The PDK used here is ASAP7 with modified .lib files: the timing, capacitance and power values were changed, while the .lef, .gds and wire RC files are unchanged. All results below are for the modified .lib, and differ from what the original PDK gives.

===== config.mk =====
export PLATFORM = asap7
export DESIGN_NAME = uart_rx
export DESIGN_NICKNAME = d
export VERILOG_FILES = /design/src/rtl/uart_pkg.sv /design/src/rtl/uart_rx_sampler.sv /design/src/rtl/uart_rx.sv
export SDC_FILE = /design/constraint.sdc
export NUM_CORES = 1
export LEC_CHECK = 0
export BC_NLDM_LIB_FILES = /design/modified/asap7sc7p5t_AO_RVT_FF_nldm_211120.lib /design/modified/asap7sc7p5t_INVBUF_RVT_FF_nldm_220122.lib /design/modified/asap7sc7p5t_OA_RVT_FF_nldm_211120.lib /design/modified/asap7sc7p5t_SIMPLE_RVT_FF_nldm_211120.lib /design/modified/asap7sc7p5t_SEQ_RVT_FF_nldm_220123.lib
export BUFFER_PORTS_ARGS = -buffer_cell BUFx2_ASAP7_75t_R
export CORE_MARGIN = 0.75
export CORE_UTILIZATION = 45
export CORNER = BC
export CTS_CLUSTER_DIAMETER = 25
export DETAILED_ROUTE_END_ITERATION = 8
export GPL_ROUTABILITY_DRIVEN = 0
export PLACE_DENSITY = 0.67
export SYNTH_ARGS = -nofsm -noshare
export SYNTH_HDL_FRONTEND = slang
export SYNTH_SLANG_ARGS = --single-unit

===== constraint.sdc =====
# times in ps, capacitances in fF
create_clock -name i_clk -period 350 [get_ports i_clk]
set_input_delay 70 -clock i_clk [delete_from_list [all_inputs] [get_ports i_clk]]
set_output_delay 70 -clock i_clk [all_outputs]
set_load 0.5 [all_outputs]

===== src/rtl/uart_pkg.sv =====
// Shared definitions for the UART receive path: Gray-coded FSM states,
// parity selection values and the minimum oversampling ratio.
package uart_pkg;

  typedef enum logic [2:0] {
    ST_IDLE   = 3'b000,
    ST_START  = 3'b001,
    ST_DATA   = 3'b011,
    ST_PARITY = 3'b010,
    ST_STOP   = 3'b110
  } uart_state_e;

  localparam logic PARITY_EVEN = 1'b0;
  localparam logic PARITY_ODD  = 1'b1;

  localparam int unsigned MIN_PRESCALE = 8;

  function automatic logic majority3(input logic a, input logic b, input logic c);
    return (a & b) | (a & c) | (b & c);
  endfunction

endpackage


===== src/rtl/uart_rx_sampler.sv =====
// Per-bit edge counter with three mid-bit samples and a majority vote.
// bit_end marks edge P-1 of the current bit while the receiver is active.
module uart_rx_sampler
  import uart_pkg::*;
#(
  parameter int unsigned PRESCALE_WIDTH = 6
) (
  input  logic                      i_clk,
  input  logic                      i_rst,
  input  logic                      i_rx_in,
  input  logic                      i_start,
  input  logic                      i_active,
  input  logic [PRESCALE_WIDTH-1:0] i_prescale,
  output logic                      o_bit_value_c,
  output logic                      o_bit_end_c
);

  localparam int unsigned PW = PRESCALE_WIDTH;

  logic [PW-1:0] edge_cnt;
  logic [PW-1:0] half;
  logic [PW-1:0] last_edge;
  logic [2:0]    samples;

  assign half          = i_prescale >> 1;
  assign last_edge     = PW'(i_prescale - PW'(1));
  assign o_bit_end_c   = i_active && (edge_cnt == last_edge);
  assign o_bit_value_c = majority3(samples[0], samples[1], samples[2]);

  // Start-detect cycle is edge 0, so the counter resumes at 1 afterwards.
  always_ff @(posedge i_clk) begin
    if (!i_rst) begin
      edge_cnt <= '0;
    end else if (i_start) begin
      edge_cnt <= PW'(1);
    end else if (i_active) begin
      edge_cnt <= o_bit_end_c ? '0 : PW'(edge_cnt + PW'(1));
    end else begin
      edge_cnt <= '0;
    end
  end

  // Samples straddle the bit centre at floor(P/2)-1, floor(P/2), floor(P/2)+1.
  always_ff @(posedge i_clk) begin
    if (!i_rst) begin
      samples <= '0;
    end else if (i_active) begin
      if (edge_cnt == PW'(half - PW'(1))) samples[0] <= i_rx_in;
      if (edge_cnt == half)               samples[1] <= i_rx_in;
      if (edge_cnt == PW'(half + PW'(1))) samples[2] <= i_rx_in;
    end
  end

endmodule


===== src/rtl/uart_rx.sv =====
// UART receiver: start detection, LSB-first deserialization, optional
// parity check and stop check, with one-cycle result pulses.
module uart_rx
  import uart_pkg::*;
#(
  parameter int unsigned DATA_WIDTH     = 8,
  parameter int unsigned PRESCALE_WIDTH = 6
) (
  input  logic                      i_clk,
  input  logic                      i_rst,
  input  logic                      i_rx_in,
  input  logic                      i_parity_enable,
  input  logic                      i_parity_type,
  input  logic [PRESCALE_WIDTH-1:0] i_prescale,
  output logic [DATA_WIDTH-1:0]     o_data,
  output logic                      o_data_valid,
  output logic                      o_parity_error,
  output logic                      o_stop_error,
  output logic                      o_busy
);

  localparam int unsigned PW    = PRESCALE_WIDTH;
  localparam int unsigned DW    = DATA_WIDTH;
  localparam int unsigned CNT_W = (DW > 1) ? $clog2(DW) : 1;

  uart_state_e state, next_state;

  logic [PW-1:0]    prescale_q;
  logic             par_en_q;
  logic             par_odd_q;
  logic [CNT_W-1:0] bit_cnt;
  logic [DW-1:0]    shift_q;
  logic             perr_q;

  logic start_c;
  logic active_c;
  logic bit_value_c;
  logic bit_end_c;
  logic shift_en_c;
  logic par_chk_c;
  logic frame_done_c;

  assign start_c  = (state == ST_IDLE) && !i_rx_in;
  assign active_c = (state != ST_IDLE);

  uart_rx_sampler #(
    .PRESCALE_WIDTH(PW)
  ) u_sampler (
    .i_clk        (i_clk),
    .i_rst        (i_rst),
    .i_rx_in      (i_rx_in),
    .i_start      (start_c),
    .i_active     (active_c),
    .i_prescale   (prescale_q),
    .o_bit_value_c(bit_value_c),
    .o_bit_end_c  (bit_end_c)
  );

  // State register.
  always_ff @(posedge i_clk) begin
    if (!i_rst) begin
      state <= ST_IDLE;
    end else begin
      state <= next_state;
    end
  end

  // Next-state and datapath strobes.
  always_comb begin
    next_state   = state;
    shift_en_c   = 1'b0;
    par_chk_c    = 1'b0;
    frame_done_c = 1'b0;
    unique case (state)
      ST_IDLE: begin
        if (!i_rx_in) next_state = ST_START;
      end
      ST_START: begin
        if (bit_end_c) next_state = bit_value_c ? ST_IDLE : ST_DATA;
      end
      ST_DATA: begin
        if (bit_end_c) begin
          shift_en_c = 1'b1;
          if (bit_cnt == CNT_W'(DW - 1)) next_state = par_en_q ? ST_PARITY : ST_STOP;
        end
      end
      ST_PARITY: begin
        if (bit_end_c) begin
          par_chk_c  = 1'b1;
          next_state = ST_STOP;
        end
      end
      ST_STOP: begin
        if (bit_end_c) begin
          frame_done_c = 1'b1;
          next_state   = ST_IDLE;
        end
      end
      default: next_state = ST_IDLE;
    endcase
  end

  // Frame configuration and deserializer.
  always_ff @(posedge i_clk) begin
    if (!i_rst) begin
      prescale_q <= PW'(MIN_PRESCALE);
      par_en_q   <= 1'b0;
      par_odd_q  <= PARITY_EVEN;
      bit_cnt    <= '0;
      shift_q    <= '0;
      perr_q     <= 1'b0;
    end else begin
      if (start_c) begin
        prescale_q <= (i_prescale < PW'(MIN_PRESCALE)) ? PW'(MIN_PRESCALE) : i_prescale;
        par_en_q   <= i_parity_enable;
        par_odd_q  <= (i_parity_type == PARITY_ODD);
        bit_cnt    <= '0;
        perr_q     <= 1'b0;
      end
      if (shift_en_c) begin
        shift_q <= {bit_value_c, shift_q[DW-1:1]};
        bit_cnt <= CNT_W'(bit_cnt + CNT_W'(1));
      end
      if (par_chk_c) begin
        perr_q <= ((^shift_q) ^ bit_value_c) != par_odd_q;
      end
    end
  end

  // Registered frame result and busy flag.
  always_ff @(posedge i_clk) begin
    if (!i_rst) begin
      o_data         <= '0;
      o_data_valid   <= 1'b0;
      o_parity_error <= 1'b0;
      o_stop_error   <= 1'b0;
      o_busy         <= 1'b0;
    end else begin
      o_busy         <= (next_state != ST_IDLE);
      o_data_valid   <= 1'b0;
      o_parity_error <= 1'b0;
      o_stop_error   <= 1'b0;
      if (frame_done_c) begin
        o_parity_error <= perr_q;
        o_stop_error   <= !bit_value_c;
        if (!perr_q && bit_value_c) begin
          o_data       <= shift_q;
          o_data_valid <= 1'b1;
        end
      end
    end
  end

endmodule

===== asap7_excerpts/config.mk =====
# From asap7/config.mk (excerpt)
# A value set with ?= is a default, which the design's own settings replace.
export DONT_USE_CELLS          = *x1p*_ASAP7* *xp*_ASAP7*
export DONT_USE_CELLS          += SDF* ICG*
export MIN_ROUTING_LAYER       ?= M2
export MIN_CLK_ROUTING_LAYER   ?= M4
export MAX_ROUTING_LAYER       ?= M7

===== asap7_excerpts/tech.lef =====
# From asap7/lef/asap7_tech_1x_201209.lef (excerpt)
LAYER M2
  TYPE ROUTING ;
  DIRECTION HORIZONTAL ;
  WIDTH 0.018 ;
  PITCH 0.045 0.036 ;
END M2
LAYER M3
  TYPE ROUTING ;
  DIRECTION VERTICAL ;
  PITCH 0.036 ;
  WIDTH 0.018 ;
END M3
LAYER M4
  TYPE ROUTING ;
  DIRECTION HORIZONTAL ;
  PITCH 0.048 ;
  WIDTH 0.024 ;
END M4
LAYER M5
  TYPE ROUTING ;
  DIRECTION VERTICAL ;
  PITCH 0.048 ;
  WIDTH 0.024 ;
END M5
LAYER M6
  TYPE ROUTING ;
  DIRECTION HORIZONTAL ;
  PITCH 0.064 ;
  WIDTH 0.032 ;
END M6
LAYER M7
  TYPE ROUTING ;
  DIRECTION VERTICAL ;
  PITCH 0.064 ;
  WIDTH 0.032 ;
  TYPE ROUTING ;
  DIRECTION VERTICAL ;
END M7
# From asap7/lef/asap7sc7p5t_28_R_1x_220121a.lef (excerpt)
SITE asap7sc7p5t
  CLASS CORE ;
  SIZE 0.054 BY 0.270 ;
END asap7sc7p5t

===== asap7_excerpts/setRC.tcl =====
# From asap7/setRC.tcl (excerpt)
# kohm/um and fF/um, for estimates until the routed wires are extracted.
set_layer_rc -layer M2 -resistance 4.62311E-02 -capacitance 1.84542E-01
set_layer_rc -layer M3 -resistance 3.63251E-02 -capacitance 1.53955E-01
set_layer_rc -layer M4 -resistance 2.03083E-02 -capacitance 1.89434E-01
set_layer_rc -layer M5 -resistance 1.93005E-02 -capacitance 1.71593E-01
set_layer_rc -layer M6 -resistance 1.18619E-02 -capacitance 1.76146E-01
set_layer_rc -layer M7 -resistance 1.25311E-02 -capacitance 1.47030E-01
set_wire_rc -signal -resistance 3.23151E-02 -capacitance 1.73323E-01
set_wire_rc -clock -resistance 5.13971E-02 -capacitance 1.44549E-01

===== asap7_excerpts/modified/cells.lib =====
/* modified .lib: these are not the original PDK's values */
/* An excerpt, not the whole library; the values are the modified ones that the flow read. It holds,
   for a selection of cell families, the type with the most instances after synthesis of the first
   run. Some cells of the worst setup path after layout of the first run are included. Some of that
   path's arcs have their delay table, with only the index points near the path's slews and loads.
   Of an arc's conditions, only those that set its delay on the path are kept. Further tables are
   examples, with their first few index points only. All files have the units and conditions of the
   first. Everything else is left out. */
/* /design/modified/asap7sc7p5t_AO_RVT_FF_nldm_211120.lib (modified) */
library (asap7sc7p5t_AO_RVT_FF_nldm_211120) {
  delay_model : table_lookup;
  capacitive_load_unit (1,ff);
  leakage_power_unit : "1pW";
  time_unit : "1ps";
  voltage_unit : "1V";
  input_threshold_pct_fall : 50;
  input_threshold_pct_rise : 50;
  nom_voltage : 0.77;
  output_threshold_pct_fall : 50;
  output_threshold_pct_rise : 50;
  slew_lower_threshold_pct_fall : 10;
  slew_lower_threshold_pct_rise : 10;
  slew_upper_threshold_pct_fall : 90;
  slew_upper_threshold_pct_rise : 90;
  lu_table_template (delay_template_7x7_x1) {
    variable_1 : input_net_transition;
    variable_2 : total_output_net_capacitance;
  }
  cell (AO21x1_ASAP7_75t_R) {
    area : 0.08748;
    leakage_power () {
      value : 72.1733;
    }
    pin (Y) {
      direction : output;
      function : "(A1 * A2) + (B)";
      timing () {
        related_pin : "A1";
        timing_sense : positive_unate;
        timing_type : combinational;
        cell_rise (delay_template_7x7_x1) {
          index_1 ("5, 10");
          index_2 ("0.72, 1.44");
          values ( \
            "18.4582, 21.8634", \
            "19.7725, 23.1833" \
          );
        }
      }
    }
    pin (A1) {
      direction : input;
      capacitance : 0.694409;
    }
    pin (A2) {
      direction : input;
      capacitance : 0.710274;
    }
    pin (B) {
      direction : input;
      capacitance : 0.710599;
    }
  }
}
/* /design/modified/asap7sc7p5t_INVBUF_RVT_FF_nldm_220122.lib (modified) */
library (asap7sc7p5t_INVBUF_RVT_FF_nldm_211120) {
  lu_table_template (delay_template_7x7_x1) {
    variable_1 : input_net_transition;
    variable_2 : total_output_net_capacitance;
  }
  cell (BUFx2_ASAP7_75t_R) {
    area : 0.0729;
    leakage_power () {
      value : 50.4476;
    }
    pin (Y) {
      direction : output;
      function : "A";
      timing () {
        related_pin : "A";
        timing_sense : positive_unate;
        timing_type : combinational;
        cell_rise (delay_template_7x7_x1) {
          index_1 ("5, 10");
          index_2 ("1.44, 2.88, 5.76");
          values ( \
            "12.1913, 14.3885, 18.2846", \
            "13.6562, 15.8478, 19.7462" \
          );
        }
      }
    }
    pin (A) {
      direction : input;
      capacitance : 0.83094;
    }
  }
  cell (INVx1_ASAP7_75t_R) {
    area : 0.04374;
    leakage_power () {
      value : 29.0284;
    }
    pin (Y) {
      direction : output;
      function : "!A";
      timing () {
        related_pin : "A";
        timing_sense : negative_unate;
        timing_type : combinational;
        cell_rise (delay_template_7x7_x1) {
          index_1 ("5, 10");
          index_2 ("0.72, 1.44, 2.88");
          values ( \
            "4.99362, 6.89237, 10.6104", \
            "6.41468, 8.50924, 12.2106" \
          );
        }
      }
    }
    pin (A) {
      direction : input;
      capacitance : 0.888831;
    }
  }
}
/* /design/modified/asap7sc7p5t_OA_RVT_FF_nldm_211120.lib (modified) */
library (asap7sc7p5t_OA_RVT_FF_nldm_211120) {
  lu_table_template (delay_template_7x7_x1) {
    variable_1 : input_net_transition;
    variable_2 : total_output_net_capacitance;
  }
  power_lut_template (power_template_7x7_x1) {
    variable_1 : input_transition_time;
    variable_2 : total_output_net_capacitance;
  }
  cell (OA211x2_ASAP7_75t_R) {
    area : 0.11664;
    leakage_power () {
      value : 58.2311;
    }
    pin (Y) {
      direction : output;
      function : "(A1 * B * C) + (A2 * B * C)";
      internal_power () {
        related_pin : "C";
        when : "(!A1 * A2 * B)";
        rise_power (power_template_7x7_x1) {
          index_1 ("5, 10, 20");
          index_2 ("1.44, 2.88, 5.76");
          values ( \
            "0.350713, 0.359881, 0.373993", \
            "0.347461, 0.356319, 0.370552", \
            "0.343424, 0.350907, 0.355272" \
          );
        }
      }
    }
    pin (A1) {
      direction : input;
      capacitance : 0.600694;
    }
    pin (A2) {
      direction : input;
      capacitance : 0.633165;
    }
    pin (B) {
      direction : input;
      capacitance : 0.485089;
    }
    pin (C) {
      direction : input;
      capacitance : 0.49646;
    }
  }
  cell (OA21x2_ASAP7_75t_R) {
    area : 0.10206;
    pin (Y) {
      direction : output;
      function : "(A1 * B) + (A2 * B)";
      timing () {
        related_pin : "A1";
        timing_sense : positive_unate;
        timing_type : combinational;
        cell_rise (delay_template_7x7_x1) {
          index_1 ("20, 40, 80");
          index_2 ("1.44, 2.88");
          values ( \
            "32.1306, 36.1746", \
            "38.76, 42.9053", \
            "47.5592, 51.7606" \
          );
        }
      }
    }
    pin (A1) {
      direction : input;
      capacitance : 0.686376;
    }
    pin (A2) {
      direction : input;
      capacitance : 0.719824;
    }
    pin (B) {
      direction : input;
      capacitance : 0.706316;
    }
  }
}
/* /design/modified/asap7sc7p5t_SIMPLE_RVT_FF_nldm_211120.lib (modified) */
library (asap7sc7p5t_SIMPLE_RVT_FF_nldm_250407) {
  lu_table_template (delay_template_7x7) {
    variable_1 : input_net_transition;
    variable_2 : total_output_net_capacitance;
  }
  power_lut_template (power_template_7x7) {
    variable_1 : input_transition_time;
    variable_2 : total_output_net_capacitance;
  }
  cell (AND3x1_ASAP7_75t_R) {
    area : 0.08748;
    cell_leakage_power : 32.886;
    leakage_power () {
      value : 32.886;
    }
    pin (Y) {
      direction : output;
      function : "(A * B * C)";
    }
    pin (A) {
      direction : input;
      capacitance : 0.653322;
    }
    pin (B) {
      direction : input;
      capacitance : 0.612447;
    }
    pin (C) {
      direction : input;
      capacitance : 0.645417;
    }
  }
  cell (AND3x2_ASAP7_75t_R) {
    area : 0.10206;
    pin (Y) {
      direction : output;
      function : "(A * B * C)";
      timing () {
        related_pin : "C";
        timing_sense : positive_unate;
        timing_type : combinational;
        cell_rise (delay_template_7x7) {
          index_1 ("10, 20");
          index_2 ("1.44, 2.88");
          values ( \
            "26.2989, 29.8704", \
            "27.8576, 31.4309" \
          );
        }
      }
    }
    pin (A) {
      direction : input;
      capacitance : 0.654126;
    }
    pin (B) {
      direction : input;
      capacitance : 0.612335;
    }
    pin (C) {
      direction : input;
      capacitance : 0.645518;
    }
  }
  cell (AND3x4_ASAP7_75t_R) {
    area : 0.20412;
    pin (Y) {
      direction : output;
      function : "(A * B * C)";
      timing () {
        related_pin : "B";
        timing_sense : positive_unate;
        timing_type : combinational;
        cell_rise (delay_template_7x7) {
          index_1 ("40, 80");
          index_2 ("2.88, 5.76");
          values ( \
            "32.6456, 36.3074", \
            "38.0489, 41.8194" \
          );
        }
      }
    }
    pin (A) {
      direction : input;
      capacitance : 1.08526;
    }
    pin (B) {
      direction : input;
      capacitance : 1.04071;
    }
    pin (C) {
      direction : input;
      capacitance : 1.07619;
    }
  }
  cell (MAJx2_ASAP7_75t_R) {
    area : 0.13122;
    cell_leakage_power : 139.002;
    leakage_power () {
      value : 139.002;
    }
    pin (Y) {
      direction : output;
      function : "(A * B) + (A * C) + (B * C)";
      timing () {
        related_pin : "A";
        timing_sense : positive_unate;
        timing_type : combinational;
        cell_rise (delay_template_7x7) {
          index_1 ("5, 10");
          index_2 ("1.44, 2.88, 5.76");
          values ( \
            "14.2339, 16.4361, 20.2034", \
            "15.471, 17.6698, 21.4279" \
          );
        }
      }
    }
    pin (A) {
      direction : input;
      capacitance : 0.884519;
    }
    pin (B) {
      direction : input;
      capacitance : 1.67594;
    }
    pin (C) {
      direction : input;
      capacitance : 1.44326;
    }
  }
  cell (NAND2x1_ASAP7_75t_R) {
    area : 0.08748;
    cell_leakage_power : 70.8321;
    leakage_power () {
      value : 70.8321;
    }
    pin (Y) {
      direction : output;
      function : "(!A) + (!B)";
      timing () {
        related_pin : "B";
        timing_sense : negative_unate;
        timing_type : combinational;
        cell_rise (delay_template_7x7) {
          index_1 ("10, 20");
          index_2 ("2.88, 5.76, 11.52");
          values ( \
            "19.3074, 30.065, 51.229", \
            "23.9981, 34.7756, 56.0163" \
          );
        }
      }
      internal_power () {
        related_pin : "B";
        rise_power (power_template_7x7) {
          index_1 ("5, 10, 20");
          index_2 ("0.72, 1.44");
          values ( \
            "0.225323, 0.246351", \
            "0.205508, 0.223752", \
            "0.198503, 0.209417" \
          );
        }
      }
    }
    pin (A) {
      direction : input;
      capacitance : 1.64005;
    }
    pin (B) {
      direction : input;
      capacitance : 1.64244;
    }
  }
  cell (NOR2x1_ASAP7_75t_R) {
    area : 0.08748;
    cell_leakage_power : 36.6983;
    leakage_power () {
      value : 36.6983;
    }
    pin (Y) {
      direction : output;
      function : "(!A * !B)";
      timing () {
        related_pin : "A";
        timing_sense : negative_unate;
        timing_type : combinational;
        cell_rise (delay_template_7x7) {
          index_1 ("5, 10, 20");
          index_2 ("0.72, 1.44, 2.88");
          values ( \
            "9.12969, 11.6715, 16.6431", \
            "10.7696, 13.3926, 18.389", \
            "12.8823, 16.0096, 21.5614" \
          );
        }
      }
    }
    pin (A) {
      direction : input;
      capacitance : 1.15481;
    }
    pin (B) {
      direction : input;
      capacitance : 1.17044;
    }
  }
  cell (OR3x1_ASAP7_75t_R) {
    area : 0.08748;
    cell_leakage_power : 47.3244;
    leakage_power () {
      value : 47.3244;
    }
    pin (Y) {
      direction : output;
      function : "(A) + (B) + (C)";
      timing () {
        related_pin : "A";
        timing_sense : positive_unate;
        timing_type : combinational;
        cell_rise (delay_template_7x7) {
          index_1 ("5, 10, 20");
          index_2 ("0.72, 1.44");
          values ( \
            "9.08683, 10.9802", \
            "10.3669, 12.2626", \
            "12.1154, 14.0384" \
          );
        }
      }
    }
    pin (A) {
      direction : input;
      capacitance : 0.653695;
    }
    pin (B) {
      direction : input;
      capacitance : 0.613187;
    }
    pin (C) {
      direction : input;
      capacitance : 0.646268;
    }
  }
  cell (XNOR2x2_ASAP7_75t_R) {
    area : 0.16038;
    cell_leakage_power : 163.627;
    leakage_power () {
      value : 163.627;
    }
    pin (Y) {
      direction : output;
      function : "(A * B) + (!A * !B)";
      timing () {
        related_pin : "B";
        timing_sense : negative_unate;
        timing_type : combinational;
        when : "!A";
        cell_fall (delay_template_7x7) {
          index_1 ("5, 10, 20");
          index_2 ("1.44, 2.88, 5.76");
          values ( \
            "24.0688, 26.6116, 30.7776", \
            "25.2449, 27.7827, 31.9481", \
            "27.117, 29.6561, 33.8309" \
          );
        }
      }
    }
    pin (A) {
      direction : input;
      capacitance : 1.10388;
    }
    pin (B) {
      direction : input;
      capacitance : 1.03463;
    }
  }
}
/* /design/modified/asap7sc7p5t_SEQ_RVT_FF_nldm_220123.lib (modified) */
library (asap7sc7p5t_SEQ_RVT_FF_nldm_220123) {
  lu_table_template (delay_template_7x7) {
    variable_1 : input_net_transition;
    variable_2 : total_output_net_capacitance;
  }
  power_lut_template (passive_power_template_7x1) {
    variable_1 : input_transition_time;
  }
  cell (DFFHQNx1_ASAP7_75t_R) {
    area : 0.2916;
    leakage_power () {
      value : 113.024;
    }
    pin (QN) {
      direction : output;
      function : "IQN";
      timing () {
        related_pin : "CLK";
        timing_sense : non_unate;
        timing_type : rising_edge;
        cell_rise (delay_template_7x7) {
          index_1 ("20, 40");
          index_2 ("2.88, 5.76, 11.52");
          values ( \
            "73.7397, 88.1463, 113.358", \
            "79.6015, 94.0064, 119.218" \
          );
        }
      }
    }
    pin (CLK) {
      direction : input;
      capacitance : 0.52723;
      internal_power () {
        when : "(!D * !QN)";
        fall_power (passive_power_template_7x1) {
          index_1 ("5, 10, 20");
          values ( \
            "0.773734, 0.767489, 0.76193" \
          );
        }
      }
    }
    pin (D) {
      direction : input;
      capacitance : 0.627563;
    }
    ff (IQN,IQNN) {
      clocked_on : "CLK";
      next_state : "!D";
    }
  }
}

Results with the modified .lib:
Word level (Yosys, flattened, before mapping)
Index checks and enable logic that the tools add are counted.
Cells by class
  $add $sub $neg: 5
  multiplexer cells: 22
  bitwise operators: 8
  div/mod/pow operators: 0
  $lt $le $gt $ge: 1
  shifts and indexed selects: 0
  $mul: 0
  equality and inequality tests: 10
  reduce and logical (&&, ||, !) cells: 18
Operators with widths (count)
  3-bit two-way mux: 9
  6-bit equality test: 3
  3-bit case mux with 5 select lines: 1
  1-bit two-way mux: 10
  2-bit AND reduction: 5
  8-bit parity: 1
  5-bit by 1-bit adder with 6-bit output (second input constant): 1
  6-bit by 1-bit adder with 6-bit output (second input constant): 1
  3-bit by 2-bit equality test with 1-bit output (second input constant): 2
  3-bit equality test (second input constant): 2
  6-bit by 5-bit equality test with 1-bit output: 1
  6-bit by 4-bit < comparator with 1-bit output (second input constant): 1
  6-bit two-way mux: 1
  3-bit nonzero test: 2
  5-bit by 1-bit subtractor with 6-bit output (second input constant): 1
  6-bit by 1-bit subtractor with 6-bit output (second input constant): 1
  2-bit nonzero test: 2
  4-bit OR reduction: 1
  3-bit by 1-bit adder with 3-bit output (second input constant): 1
  1-bit bitwise AND: 3
  3-bit by 1-bit equality test with 1-bit output (second input constant): 1
  1-bit logical AND: 3
  1-bit zero test: 3
  3-bit zero test: 1
  other kinds (5): 7
Word-level totals
  input bits: 11
  memories kept: 0
  bits in latches: 0
  flip-flop bits (word level): 44
  bits in writable memories: 0
  memory bits (read-only): 0

Longest topological paths before layout
Gate-level depths: netlist of the first run.
  depth in word-level cells: 7
  mapped depth: 10
  depth with buffers taken out: 7

Hierarchy
A second synthesis of the first run with hierarchy kept.
Second synthesis, totals
  cells, all modules: 294
  area total of the unflattened synthesis: 37.762 um2
By module, submodules not included
  uart_rx: cells each 183, area each 23.970 um2, seq. area each 10.206 um2, times used 1
  uart_rx_sampler: cells each 111, area each 13.793 um2, seq. area each 2.624 um2, times used 1

Worst setup path after synthesis of the first run
No wires, ideal clock.
  kind: register -> register
  start point: register u_sampler.edge_cnt[0]
  end point: register o_data[6]
  cell stages (with the launch flop): 10
  data arrival time: 321.9 ps
  clock period less this slack: 340.8 ps
  setup slack: 9.2 ps
  data required time: 331.1 ps
  cell sequence: DFFHQNx1 -> INVx2 -> AND4x1 -> OA21x2 -> OA21x2 -> AND5x2 -> BUFx6f -> BUFx12f -> NAND2x1 -> OA211x2
Between the ends
  cells in the longest elaborated chain, start to end: 5
RTL lines
  start: declaration: line uart_rx_sampler.sv:20  | logic [PW-1:0] edge_cnt;
  start signal: assignment: line uart_rx_sampler.sv:37  | edge_cnt <= o_bit_end_c ? '0 : PW'(edge_cnt + PW'(1));
  6-bit equality test: line uart_rx_sampler.sv:27  | assign o_bit_end_c = i_active && (edge_cnt == last_edge);
  1-bit logical AND: line uart_rx_sampler.sv:27
  1-bit two-way mux: line uart_rx.sv:94  | if (bit_end_c) begin
  1-bit two-way mux: line uart_rx.sv:74  | unique case (state)
  2-bit AND reduction (no line)
  end signal: assignment: line uart_rx.sv:147  | o_data <= shift_q;
  end: declaration: line uart_rx.sv:15  | output logic [DATA_WIDTH-1:0] o_data,
Every way passes these cells.
A chain may end at the register's enable or synchronous reset.

Worst setup path in the final report of the first run
  start point: register prescale_q[2]
  end point: register o_busy
Between the ends
  cells in the longest elaborated chain, start to end: 6
  elaborated cells between the ends (all ways): 9
  classes of those cells: 1 x add/sub; 1 x eq/ne; 5 x mux; 2 x reduce/logical
RTL lines
  start: declaration: line uart_rx.sv:28  | logic [PW-1:0] prescale_q;
  start signal: assignment: line uart_rx.sv:106  | prescale_q <= PW'(MIN_PRESCALE);
  start signal: assignment: line uart_rx.sv:114  | prescale_q <= (i_prescale < PW'(MIN_PRESCALE)) ? PW'(MIN_PRESCALE) : i_prescale;
  6-bit by 1-bit subtractor with 6-bit output *: line uart_rx_sampler.sv:26  | assign last_edge = PW'(i_prescale - PW'(1));
  6-bit equality test *: line uart_rx_sampler.sv:27
  1-bit logical AND *: line uart_rx_sampler.sv:27
  3-bit two-way mux, on equally long branches
  3-bit case mux with 5 select lines *: line uart_rx.sv:74
  3-bit nonzero test *: line uart_rx.sv:139  | o_busy <= (next_state != ST_IDLE);
  end signal: assignment: line uart_rx.sv:139
  end: declaration: line uart_rx.sv:19  | output logic o_busy
Every way passes the cells marked *; elsewhere a longest branch is shown, timed or not.

Cells and area after synthesis of the first run, for the excerpt's cell types
Cells by type
  DFFHQNx1: count 44, area 12.830 um2
  INVx1: count 44, area 1.925 um2
  NAND2x1: count 33, area 2.887 um2
  OA211x2: count 26, area 3.033 um2
  AND3x1: count 14, area 1.225 um2
  OR3x1: count 14, area 1.225 um2
  XNOR2x2: count 13, area 2.085 um2
  OA21x2: count 12, area 1.225 um2
  BUFx2: count 7, area 0.510 um2
  AO21x1: count 6, area 0.525 um2
  NOR2x1: count 5, area 0.437 um2
  AND3x4: count 2, area 0.408 um2
  MAJx2: count 1, area 0.131 um2
  AND3x2: count 1, area 0.102 um2
  types not in the excerpt (26): count 65, area 8.267 um2
  all cells: count 287, area 36.814 um2

Slew, load and delay along the final worst setup path of the first run
With extracted wires. A load is pins plus wire; the timer also models wire resistance, so a delay can differ from the table's value at that load.
Launch
  kind: register -> register
  launch clock arrival: 40.8 ps
Arcs
  DFFHQNx1: arc CLK -> QN, transitions rise -> rise, wire delay to the input 0.0 ps, input slew 31.6 ps, fanout 6, load capacitance 5.70 fF, arc delay 91.1 ps
  AND3x4: arc B -> Y, transitions rise -> rise, wire delay to the input 0.4 ps, input slew 67.1 ps, fanout 3, load capacitance 3.10 fF, arc delay 36.5 ps
  AND3x2: arc C -> Y, transitions rise -> rise, wire delay to the input 0.1 ps, input slew 14.2 ps, fanout 1, load capacitance 1.23 fF, arc delay 26.4 ps
  XNOR2x2: arc B -> Y, transitions rise -> fall, wire delay to the input 0.1 ps, input slew 13.1 ps, fanout 1, load capacitance 1.14 fF, arc delay 25.3 ps
  AND3x4: arc C -> Y, transitions fall -> fall, wire delay to the input 0.1 ps, input slew 7.6 ps, fanout 7, load capacitance 6.71 fF, arc delay 29.1 ps
  NAND2x1: arc B -> Y, transitions fall -> rise, wire delay to the input 0.9 ps, input slew 17.4 ps, fanout 7, load capacitance 6.43 fF, arc delay 35.8 ps
  OA21x2: arc A1 -> Y, transitions rise -> rise, wire delay to the input 0.3 ps, input slew 65.7 ps, fanout 2, load capacitance 2.18 fF, arc delay 46.5 ps
  OA31x2: arc A3 -> Y, transitions rise -> rise, wire delay to the input 0.1 ps, input slew 19.4 ps, fanout 1, load capacitance 0.81 fF, arc delay 33.7 ps
At the end point
  data arrival time: 367.5 ps
  data required time: 378.0 ps
  setup slack: 10.5 ps

Results with the modified .lib:
==> results of run 1 <==
-- critical path: cells and delay by family, from the launching register on --
family | cells | cell delay, ps
simple gates | 4 | 128
flops | 1 | 91
compound gates | 2 | 80
xor+xnor | 1 | 25
-- flip-flops by register name (all words and copies together), names as in the netlist, 3 cells and up --
name	count
o_data	8
shift_q	8
prescale_q	6
u_sampler.edge_cnt	6
bit_cnt	3
state	3
u_sampler.samples	3
-- cells in the mapped netlist (2+ instances only) --
cell type / number / area share
AND2x2: 11 / 0.026
AND3x1: 14 / 0.033
AND3x4: 2 / 0.011
AND4x1: 6 / 0.017
AND5x1: 3 / 0.0095
AO21x1: 6 / 0.014
AO221x1: 2 / 0.0079
AO32x1: 5 / 0.016
AOI21x1: 4 / 0.013
BUFx2: 7 / 0.014
BUFx6f: 4 / 0.016
DFFHQNx1: 44 / 0.35
INVx1: 44 / 0.052
NAND2x1: 33 / 0.078
NOR2x1: 5 / 0.012
OA211x2: 26 / 0.082
OA21x2: 12 / 0.033
OR2x2: 3 / 0.0071
OR3x1: 14 / 0.033
OR4x1: 2 / 0.0055
XNOR2x2: 13 / 0.057
XOR2x2: 9 / 0.039
-- stage by stage --
stage	cell area, um2	std cells	utilization	power, mW	hold WS [ps]
CTS	40.96	383	0.5097	0.4160	36.10
floorplan	36.81	287	-	0.2877	60.83
global placement	40.18	375	0.5001	0.2977	64.89
global route	40.96	383	0.5097	0.4256	34.71
finish	40.96	383	0.5097	0.4149	36.58
detailed placement	40.18	375	0.5001	0.2979	63.35
-- path summary, 6_finish.rpt --
path / start / to / cells past startpoint
setup / recovery: prescale_q[2]$_SDFFE_PN0P_ / o_busy$_SDFF_PN0_ / 7
setup reg to reg: prescale_q[2]$_SDFFE_PN0P_ / o_busy$_SDFF_PN0_ / 7
hold / removal: i_prescale[0] / prescale_q[0]$_SDFFE_PN0P_ / 2
hold reg to reg: perr_q$_SDFFE_PN0P_ / o_parity_error$_SDFF_PN0_ / 2
-- area by class of cell --
cell class	count	share of cell area
Clock buffer	6	0.01460
Clock inverter	2	0.004272
Inverter	45	0.04842
Multi-Input combinational cell	185	0.5012
Sequential cell	44	0.3133
Tap cell	66	0.04699
Timing Repair Buffer	35	0.07120
-- cells by family after synthesis --
family          synth area share
compound gates            0.1881
fa+ha+maj               0.003564
simple gates              0.2653
flops                     0.3485
buf+inv                  0.09386
xor+xnor                  0.1006
-- routing by layer --
layer	wire, um	track usage	part of all wire
M2	250	0.1585	0.40
M3	318	0.1443	0.51
M7	0	0	0
M6	0	0	0
M5	13	0.01446	0.021
M4	36	0.01827	0.058
-- where the power goes --
group          internal [mW]  switching, mW  leakage, nW  total [mW]
Clock                 0.0513         0.0733        0.375       0.125
Combinational         0.0443         0.0355         15.3      0.0798
Sequential             0.206        0.00459         5.39       0.211
Total                  0.302          0.113         21.1       0.415
==> impl_results.rst, run 1 <==
.. list-table::
   :header-rows: 1

   * - Metric
     - Value
   * - Yosys warning count
     - 1
   * - Total I/O pin count
     - 23
   * - Total clock buffers created by CTS
     - 5
   * - Synthesized netlist net count
     - between 200 and 300
   * - Syn Std Cell Area
     - around 37 um2
   * - Clk_skew
     - approximately 5.1 ps
   * - DRC
     - 0
   * - Area of the die
     - 111.2 um2
   * - Sequential area share after synthesis
     - 0.3485
   * - Slack of the worst reg-to-reg path
     - around 10 ps
   * - Clock latency reported for the late side of the worst-skew pair
     - between 40 and 50 ps
   * - Max incr delay on CP
     - approximately 90 ps
   * - Hold violation count in the final report
     - 0
   * - Initial cell density of the core
     - 0.4582
   * - Placeable core area
     - 80.35 um2
   * - Slowest stage cell on the critical path
     - DFFHQNx1
   * - Category of the worst setup path capture point
     - register
   * - Data required time at the worst endpoint
     - ~380 ps
   * - Run status
     - complete, no violations
   * - Die Y-Extent
     - between 10 and 15 um
   * - Number of slew-limit violations in the final report
     - 0
   * - Die extent in x
     - around 11 um
   * - Commonest cells after routing, fill and taps aside
     - 44 x INVx1, 44 x DFFHQNx1, 33 x NAND2x1, 27 x BUFx2, 26 x OA211x2
   * - Hold WC Path Type
     - in2reg
   * - Highest fanout seen on the critical path
     - 7
   * - Unique masters post-synth
     - 40
   * - Number of buffers inserted by post-CTS setup repair
     - 0
   * - Synth-to-Final Area Change
     - 11.25%
   * - Final critical path time including I/O delays and setup
     - around 340 ps
   * - Lkg Pwr
     - 21.08 nW
   * - Rel. slew slack
     - 0.7846
   * - GRT Residual Overflow
     - 0
   * - Worst endpoint data arrival time
     - around 370 ps
   * - Reg area
     - about 13 um2
   * - Via count
     - between 2,000 and 2,500
   * - Post-synthesis average cell area
     - 0.1283 um2
   * - Length of the first detailed-routing pass in iterations
     - 3
   * - Pin count of the biggest net entering global routing
     - 30
   * - Slew @ Worst Pin
     - a little under 70 ps
   * - Final critical-path share of the clock period
     - 0.9701
   * - Diode insertion count for antenna repair
     - 0
   * - Power Dens Cells
     - just over 10,000 nW/um2
   * - Clk sink count
     - 44
   * - Port Buffers
     - 22
   * - WL final
     - about 620 um
   * - Number of hold buffers added after cts
     - 0
   * - Post-Synthesis Cells
     - between 200 and 300
   * - Placement Setup Slack
     - around 16 ps
   * - Post-synth top flop
     - DFFHQNx1
   * - DPL Wire Length
     - 465.2 um
   * - Via count of the first global-routing pass
     - approximately 2,200
   * - Fraction of layout instances using a drive strength above 1
     - 0.4038
   * - Critical Path Most Common Cell
     - AND3x4
   * - Clock-pin slew on the worst setup and hold paths
     - ~32 ps
   * - Total negative slack for setup checks
     - 0 ps
   * - Initial detailed-routing violation count
     - 87
   * - Unrepaired setup endpoints after global routing
     - false
   * - Overall global routing resource usage
     - 0.06946
   * - Count of fill cells added during filler insertion
     - 412
   * - Async set-reset flop share out of synthesis
     - 0
   * - Setup violators final
     - 0
   * - Routed via count divided by cell count
     - 6.392
   * - Htree depth
     - 2
   * - Worst ir drop on vdd
     - 3173 uV
   * - Multi-input gate area in the final layout
     - approximately 21 um2
   * - Cell chain of the critical path
     - AND3x4 -> AND3x2 -> XNOR2x2 -> AND3x4 -> NAND2x1 -> OA21x2 -> OA31x2
   * - # resized after CTS
     - 0
   * - Worst-case clock buffer depth
     - 2
   * - Kind of start point of the critical path
     - register
   * - F_max
     - 2.945 GHz
   * - Clock root buffer
     - BUFx2
   * - Number of rows in the core area
     - 33
   * - # Max-Cap Violations
     - 0
   * - CTS tree
     - built
   * - Flip-flop and latch count after synthesis
     - 44
   * - Wire length of the first global-routing pass
     - 1004 um
   * - NumNets Final
     - approximately 330
   * - PnR worst setup slack
     - approximately 10 ps
   * - Average detailed-routed wire length per instance
     - 1.614 um
   * - Post-route antenna net violation count
     - 0
   * - Critical setup path kind
     - reg2reg
(Power assumes the default switching activity.)
==> run 2, diff against run 1 <==
--- a/config.mk
+++ b/config.mk
@@ -13,7 +13,6 @@
 export CTS_CLUSTER_DIAMETER = 25
 export DETAILED_ROUTE_END_ITERATION = 8
 export GPL_ROUTABILITY_DRIVEN = 0
-export PLACE_DENSITY = 0.67
 export SYNTH_ARGS = -nofsm -noshare
 export SYNTH_HDL_FRONTEND = slang
 export SYNTH_SLANG_ARGS = --single-unit
==> constraint.sdc (replaced) <==
# times in ps, capacitances in fF
create_clock -name i_clk -period 339 [get_ports i_clk]
set_input_delay 67.8 -clock i_clk [delete_from_list [all_inputs] [get_ports i_clk]]
set_output_delay 67.8 -clock i_clk [all_outputs]
set_load 0.5 [all_outputs]
Results with the modified .lib:
==> run 2 against run 1 <==
Net effect:
- die area unchanged
- first-iteration DRC count rose by 13%
- count of clock-buffer cells in the layout increased by 1
- core utilization about the same
- sequential power is 3% higher
- routed wire length decreased by 1.8%
- final area about the same
- largest cell class unchanged
==> impl_results.rst, run 2 (synthesis results as in run 1) <==
.. list-table::
   :header-rows: 1

   * - Metric
     - Value
   * - Total clock buffers created by CTS
     - 5 (unchanged)
   * - Lkg Pwr
     - 21.16 nW (+0.38%)
   * - Most common library cell in the layout ignoring fill and taps
     - INVx1
   * - GRT Residual Overflow
     - 0 (unchanged)
   * - Hold WC Path Type
     - in2reg
   * - Die extent in x
     - 10.54 um (unchanged)
   * - Hold violation count in the final report
     - 0 (unchanged)
   * - Number of hold buffers added after cts
     - 0 (unchanged)
   * - Wire length of the first global-routing pass
     - 1012 um (+0.80%)
   * - Clock-pin slew on the worst setup and hold paths
     - 29 ps (-3 ps)
   * - Total negative slack for setup checks
     - 0 ps (unchanged)
   * - F_max
     - 3.054 GHz (+3.7%)
   * - Regs by FF count
     - o_data x8, shift_q x8
   * - Die Y-Extent
     - 10.54 um (unchanged)
   * - Critical setup path kind
     - reg2reg
   * - Worst-case clock buffer depth
     - 2 (unchanged)
   * - Run status
     - complete, no violations
   * - Instance count along the most critical hold path
     - 2 (unchanged)
   * - WP depth
     - 7 (unchanged)
   * - Commonest cells after routing, fill and taps aside
     - 44 x INVx1, 41 x DFFHQNx1, 33 x NAND2x1, 28 x BUFx2, 26 x OA211x2
   * - WL final
     - 607 um (-1.8%)
   * - Average detailed-routed wire length per instance
     - 1.585 um (-1.8%)
   * - Kind of start point of the critical path
     - register
   * - Initial detailed-routing violation count
     - 98 (+13%)
   * - Worst flop-to-flop path startpoint
     - prescale_q[3]$_SDFFE_PN1P_
   * - Diode insertion count for antenna repair
     - 0 (unchanged)
   * - Final critical-path share of the clock period
     - 0.9660 (-0.004116)
   * - DPL Wire Length
     - 461.3 um (-0.84%)
   * - Clk sink count
     - 44 (unchanged)
   * - Startpoint of the worst hold path
     - i_prescale[2]
   * - Via count
     - 2,434 (-0.57%)
   * - Final core area utilization
     - 0.5093 (about the same)
   * - Power Dens Cells
     - 9831 nW/um2 (-3.0%)
   * - Synth-to-Final Area Change
     - 11.17% (about the same)
   * - Setup violators final
     - 0 (unchanged)
   * - Rel. slew slack
     - 0.7584 (-0.02616)
   * - Port Buffers
     - 22 (unchanged)
   * - Htree depth
     - 2 (unchanged)
   * - Slew @ Worst Pin
     - 77.31 ps (+8.371 ps)
   * - # Max-Cap Violations
     - 0 (unchanged)
   * - Number of buffers inserted by post-CTS setup repair
     - 0 (unchanged)
   * - NumNets Final
     - 328 (+0.31%)
   * - Number of cell instances on the worst register-to-register path
     - 7 (unchanged)
   * - Placeable core area
     - 80.35 um2 (unchanged)
   * - Total I/O pin count
     - 23 (unchanged)
   * - Family of cells with the greatest summed delay on the critical path
     - flip-flops
   * - Slowest stage cell on the critical path
     - DFFHQNx1
   * - Highest fanout seen on the critical path
     - 7 (unchanged)
   * - Fraction of layout instances using a drive strength above 1
     - 0.4132 (+0.009464)
   * - Data required time at the worst endpoint
     - 368 ps (-10 ps)
   * - Cell chain of the critical path
     - BUFx3 -> XOR2x2 -> XNOR2x2 -> OA21x2 -> NAND2x1 -> AND3x1 -> AO32x1
   * - DRC
     - 0 (unchanged)
   * - Via count of the first global-routing pass
     - 2,266 (+2.3%)
   * - Category of the worst setup path capture point
     - register
   * - Clk_skew
     - 5.119 ps (+0.04098 ps)
   * - Critical path launch point
     - prescale_q[3]$_SDFFE_PN1P_
   * - Clock latency reported for the late side of the worst-skew pair
     - 41 ps (-2 ps)
   * - Number of rows in the core area
     - 33 (unchanged)
   * - CTS tree
     - built
   * - Worst ir drop on vdd
     - 2065 uV (-35%)
   * - Unrepaired setup endpoints after global routing
     - false
   * - Initial cell density of the core
     - 0.4582 (unchanged)
   * - Max incr delay on CP
     - 84 ps (-7 ps)
   * - Worst endpoint data arrival time
     - 356 ps (-11 ps)
   * - Final critical path time including I/O delays and setup
     - 327.5 ps (-12.07 ps)
   * - Overall global routing resource usage
     - 0.06964 (+0.0001848)
   * - Count of fill cells added during filler insertion
     - 444 (+7.8%)
   * - # resized after CTS
     - 0 (unchanged)
   * - Post-route antenna net violation count
     - 0 (unchanged)
   * - Length of the first detailed-routing pass in iterations
     - 4 (+1)
   * - Pin count of the biggest net entering global routing
     - 33 (+10%)
   * - Number of slew-limit violations in the final report
     - 0 (unchanged)
   * - Critical path buffer and inverter count
     - 1 (+1)
   * - Clock root buffer
     - BUFx2
   * - Routed via count divided by cell count
     - 6.355 (-0.57%)
   * - Area of the die
     - 111.2 um2 (unchanged)
   * - Post-layout total power
     - 0.4023 mW (-3.0%)
## run 2: cell types whose count changed in the layout (fill, tap and decap cells not counted), sizes merged
| cell | change |
|---|---|
| BUF | +2 |
| INV | -2 |
## run 2: per-layer routing
metal / vias to the layer above / track usage / routed length, um
M1: 1031 / - / -
M3: 85 / 0.1344 / 287
M2: 1300 / 0.1691 / 279
M6: 0 / 0 / 0
M5: 0 / 0.01636 / 12
M7: - / 0 / 0
M4: 18 / 0.01864 / 28
## run 2: layout make-up
type | count | area [um2] | share of cell area
well taps | 66 | 1.925 | 0.04703
inverters | 45 | 1.983 | 0.04845
repair buffers | 36 | 3.062 | 0.07481
flip-flops and latches | 44 | 12.87 | 0.3146
multi-input cells | 185 | 20.53 | 0.5016
clock buffers | 7 | 0.5540 | 0.01354
## run 2: report_power, final
part | switching [mW] | internal (mW) | total, mW
logic | 0.0366 | 0.0462 | 0.0828
clock network | 0.0649 | 0.0373 | 0.102
registers | 0.00440 | 0.213 | 0.217
## run 2: stage by stage
step / hold WS, ps / setup WS, ps / std cells / cell area, um2
floorplan: 60.83 / 2.912 / 287 / 36.84
global placement: 63.89 / 9.338 / 376 / 40.36
detailed placement: 64.52 / 6.845 / 376 / 40.36
CTS: 34.61 / 10.83 / 383 / 40.91
global route: 33.78 / 1.993 / 383 / 40.93
finish: 36.23 / 11.52 / 383 / 40.93
## run 2: final timing paths
check | to | slack, ps
max | u_sampler.edge_cnt[0]$_SDFF_PN0_ | 12
min | prescale_q[2]$_SDFFE_PN0P_ | 36
max reg2reg | u_sampler.edge_cnt[0]$_SDFF_PN0_ | 12
min reg2reg | o_parity_error$_SDFF_PN0_ | 65
==> run 3, diff against run 2 <==
--- a/config.mk
+++ b/config.mk
@@ -13,6 +13,7 @@
 export CTS_CLUSTER_DIAMETER = 25
 export DETAILED_ROUTE_END_ITERATION = 8
 export GPL_ROUTABILITY_DRIVEN = 0
+export PLACE_DENSITY = 0.76
 export SYNTH_ARGS = -nofsm -noshare
 export SYNTH_HDL_FRONTEND = slang
 export SYNTH_SLANG_ARGS = --single-unit
==> constraint.sdc (replaced) <==
# times in ps, capacitances in fF
create_clock -name i_clk -period 360 [get_ports i_clk]
set_input_delay 72 -clock i_clk [delete_from_list [all_inputs] [get_ports i_clk]]
set_output_delay 72 -clock i_clk [all_outputs]
set_load 0.5 [all_outputs]
Results with the modified .lib:
==> run 3 against run 2 <==
Net effect:
- worst hold slack better by 1.8 ps
- sequential share of layout area rose by 0.096 points
- worst setup slack better by 11 ps
- critical path type unchanged
- critical endpoint is now o_data[7]$_SDFFE_PN0P_
- largest power group unchanged
==> impl_results.rst, run 3 (synthesis results as in run 1) <==
.. list-table::
   :header-rows: 1

   * - Metric
     - Value
   * - Hold WC Path Type
     - in2reg
   * - Hold violation count in the final report
     - 0 (unchanged)
   * - Reg area
     - 12.83 um2 (-0.34%)
   * - GRT Residual Overflow
     - 0 (unchanged)
   * - Slowest stage cell on the critical path
     - DFFHQNx1
   * - Die extent in x
     - 10.54 um (unchanged)
   * - DRC
     - 0 (unchanged)
   * - Overall global routing resource usage
     - 0.06788 (-0.001766)
   * - Commonest cells after routing, fill and taps aside
     - 44 x INVx1, 44 x DFFHQNx1, 33 x NAND2x1, 27 x BUFx2, 26 x OA211x2
   * - Max incr delay on CP
     - 90 ps (+6 ps)
   * - Initial cell density of the core
     - 0.4582 (unchanged)
   * - Non-filler instance count after layout
     - 381 (-0.52%)
   * - Critical path launch point
     - prescale_q[0]$_SDFFE_PN0P_
   * - Critical register-to-register path endpoint
     - o_data[7]$_SDFFE_PN0P_
   * - Via count
     - 2,509 (+3.1%)
   * - Slack of the worst reg-to-reg path
     - 23 ps (+11 ps)
   * - Total clock buffers created by CTS
     - 5 (unchanged)
   * - Wire length of the first global-routing pass
     - 993 um (-1.9%)
   * - Final critical path time including I/O delays and setup
     - 337.1 ps (+9.578 ps)
   * - Number of slew-limit violations in the final report
     - 0 (unchanged)
   * - Run status
     - complete, no violations
   * - Average detailed-routed wire length per instance
     - 1.559 um (-1.6%)
   * - Total I/O pin count
     - 23 (unchanged)
   * - NumNets Final
     - 325 (-0.91%)
   * - Critical setup path kind
     - reg2reg
   * - Multi-input gate area in the final layout
     - 20.53 um2 (unchanged)
   * - Via count of the first global-routing pass
     - 2,312 (+2.0%)
   * - Cell chain of the critical path
     - AND4x1 -> XNOR2x1 -> OA21x2 -> AND3x4 -> AND5x2 -> BUFx3 -> NAND2x1 -> OA211x2
   * - Routed via count divided by cell count
     - 6.585 (+3.6%)
   * - Post-route antenna net violation count
     - 0 (unchanged)
   * - Placed instance count
     - 373 (-0.80%)
   * - Htree depth
     - 2 (unchanged)
   * - CTS tree
     - built
   * - F_max
     - 2.967 GHz (-2.8%)
   * - Clock root buffer
     - BUFx2
   * - Total negative slack for setup checks
     - 0 ps (unchanged)
   * - Startpoint of the worst hold path
     - i_prescale[1]
   * - Power Dens Cells
     - 9928 nW/um2 (+0.99%)
   * - Regs by FF count
     - o_data x8, shift_q x8
   * - Clock-pin slew on the worst setup and hold paths
     - 32 ps (+4 ps)
   * - Unrepaired setup endpoints after global routing
     - false
   * - DPL Wire Length
     - 440.8 um (-4.4%)
   * - Diode insertion count for antenna repair
     - 0 (unchanged)
   * - Number of buffers inserted by post-CTS setup repair
     - 0 (unchanged)
   * - Area of the die
     - 111.2 um2 (unchanged)
   * - Worst hold path endpoint
     - prescale_q[1]$_SDFFE_PN0P_
   * - Number of hold buffers added after cts
     - 0 (unchanged)
   * - Lkg Pwr
     - 20.85 nW (-1.5%)
   * - Worst endpoint data arrival time
     - 377 ps (+21 ps)
   * - Synth-to-Final Area Change
     - 10.45%
   * - Count of fill cells added during filler insertion
     - 419 (-5.6%)
   * - Number of cell instances on the worst register-to-register path
     - 8 (+1)
   * - Worst ir drop on vdd
     - 2832 uV (+37%)
   * - Placeable core area
     - 80.35 um2 (unchanged)
   * - Number of rows in the core area
     - 33 (unchanged)
   * - Pin count of the biggest net entering global routing
     - 43 (+30%)
   * - Clk_skew
     - 5.016 ps (-0.1033 ps)
   * - Setup violators final
     - 0 (unchanged)
   * - Category of the worst setup path capture point
     - register
   * - Worst-case clock buffer depth
     - 2 (unchanged)
   * - Port Buffers
     - 22 (unchanged)
   * - Slew @ Worst Pin
     - 109.6 ps (+32.29 ps)
   * - Worst flop-to-flop path startpoint
     - prescale_q[0]$_SDFFE_PN0P_
   * - Length of the first detailed-routing pass in iterations
     - 3 (-1)
   * - Highest fanout seen on the critical path
     - 17 (+10)
   * - # Max-Cap Violations
     - 0 (unchanged)
   * - Rel. slew slack
     - 0.6575 (-0.1009)
   * - WL final
     - 594 um (-2.1%)
   * - # resized after CTS
     - 0 (unchanged)
   * - Final critical-path share of the clock period
     - 0.9363 (-0.02974)
   * - Clk sink count
     - 44 (unchanged)
   * - Fraction of layout instances using a drive strength above 1
     - 0.4000 (-0.01325)
   * - Kind of start point of the critical path
     - register
   * - Data required time at the worst endpoint
     - 400 ps (+32 ps)
   * - Die Y-Extent
     - 10.54 um (unchanged)
   * - Initial detailed-routing violation count
     - 78 (-20%)
   * - Instance count along the most critical hold path
     - 2 (unchanged)
   * - Clock latency reported for the late side of the worst-skew pair
     - 43 ps (+2 ps)
-- run 3: cell types whose count changed in the layout (fill, tap and decap cells not counted), sizes merged --
cell | before | now
INV | 45 | 47
BUF | 43 | 39
-- run 3: cell type report --
type	count	area share
clock inverter	2	0.004303
sequential	44	0.3155
inverter	45	0.04876
tap	66	0.04733
multi-input combinational	185	0.5048
clock buffer	6	0.01470
timing repair buffer	33	0.06454
-- run 3: critical path: cells and delay by family (launching register included) --
| kind | cells | cell delay (ps) |
|---|---|---|
| compound gates | 2 | 72 |
| flops | 1 | 90 |
| xor+xnor | 1 | 17 |
| buf+inv | 1 | 27 |
| simple gates | 4 | 121 |
-- run 3: layer usage --
layer,track usage,routed length (um)
M7,0,0
M6,0,0
M5,0.02169,17
M4,0.01681,48
M3,0.1308,281
M2,0.1612,246
-- run 3: worst max-delay path by stage --
stage,end,slack (ps),depth (start not counted)
after floorplan,o_data[6]$_SDFFE_PN0P_,19,9
after global placement,o_data[6]$_SDFFE_PN0P_,25,8
after detailed placement,o_data[6]$_SDFFE_PN0P_,20,8
after CTS,u_sampler.edge_cnt[0]$_SDFF_PN0_,25,8
after global routing,o_busy$_SDFF_PN0_,15,8
final,o_data[7]$_SDFFE_PN0P_,23,8
-- run 3: metrics by stage --
stage	setup WS, ps	utilization	area (um2)	power, mW	hold WS, ps
after global placement	24.98	0.4965	39.89	0.2874	63.42
after detailed placement	20.39	0.4965	39.89	0.2879	64.13
after floorplan	19.20	-	36.81	0.2797	60.83
after CTS	25.13	0.5061	40.66	0.4044	37.65
after global routing	15.15	0.5061	40.66	0.4122	36.85
final	22.94	0.5061	40.66	0.4037	38.02
-- run 3: power breakdown --
part           internal, mW  switching [mW]  leakage (nW)
combinational        0.0420          0.0339          15.1
sequential            0.200         0.00459          5.39
clock                0.0499          0.0730         0.375
total                 0.292           0.112          20.9
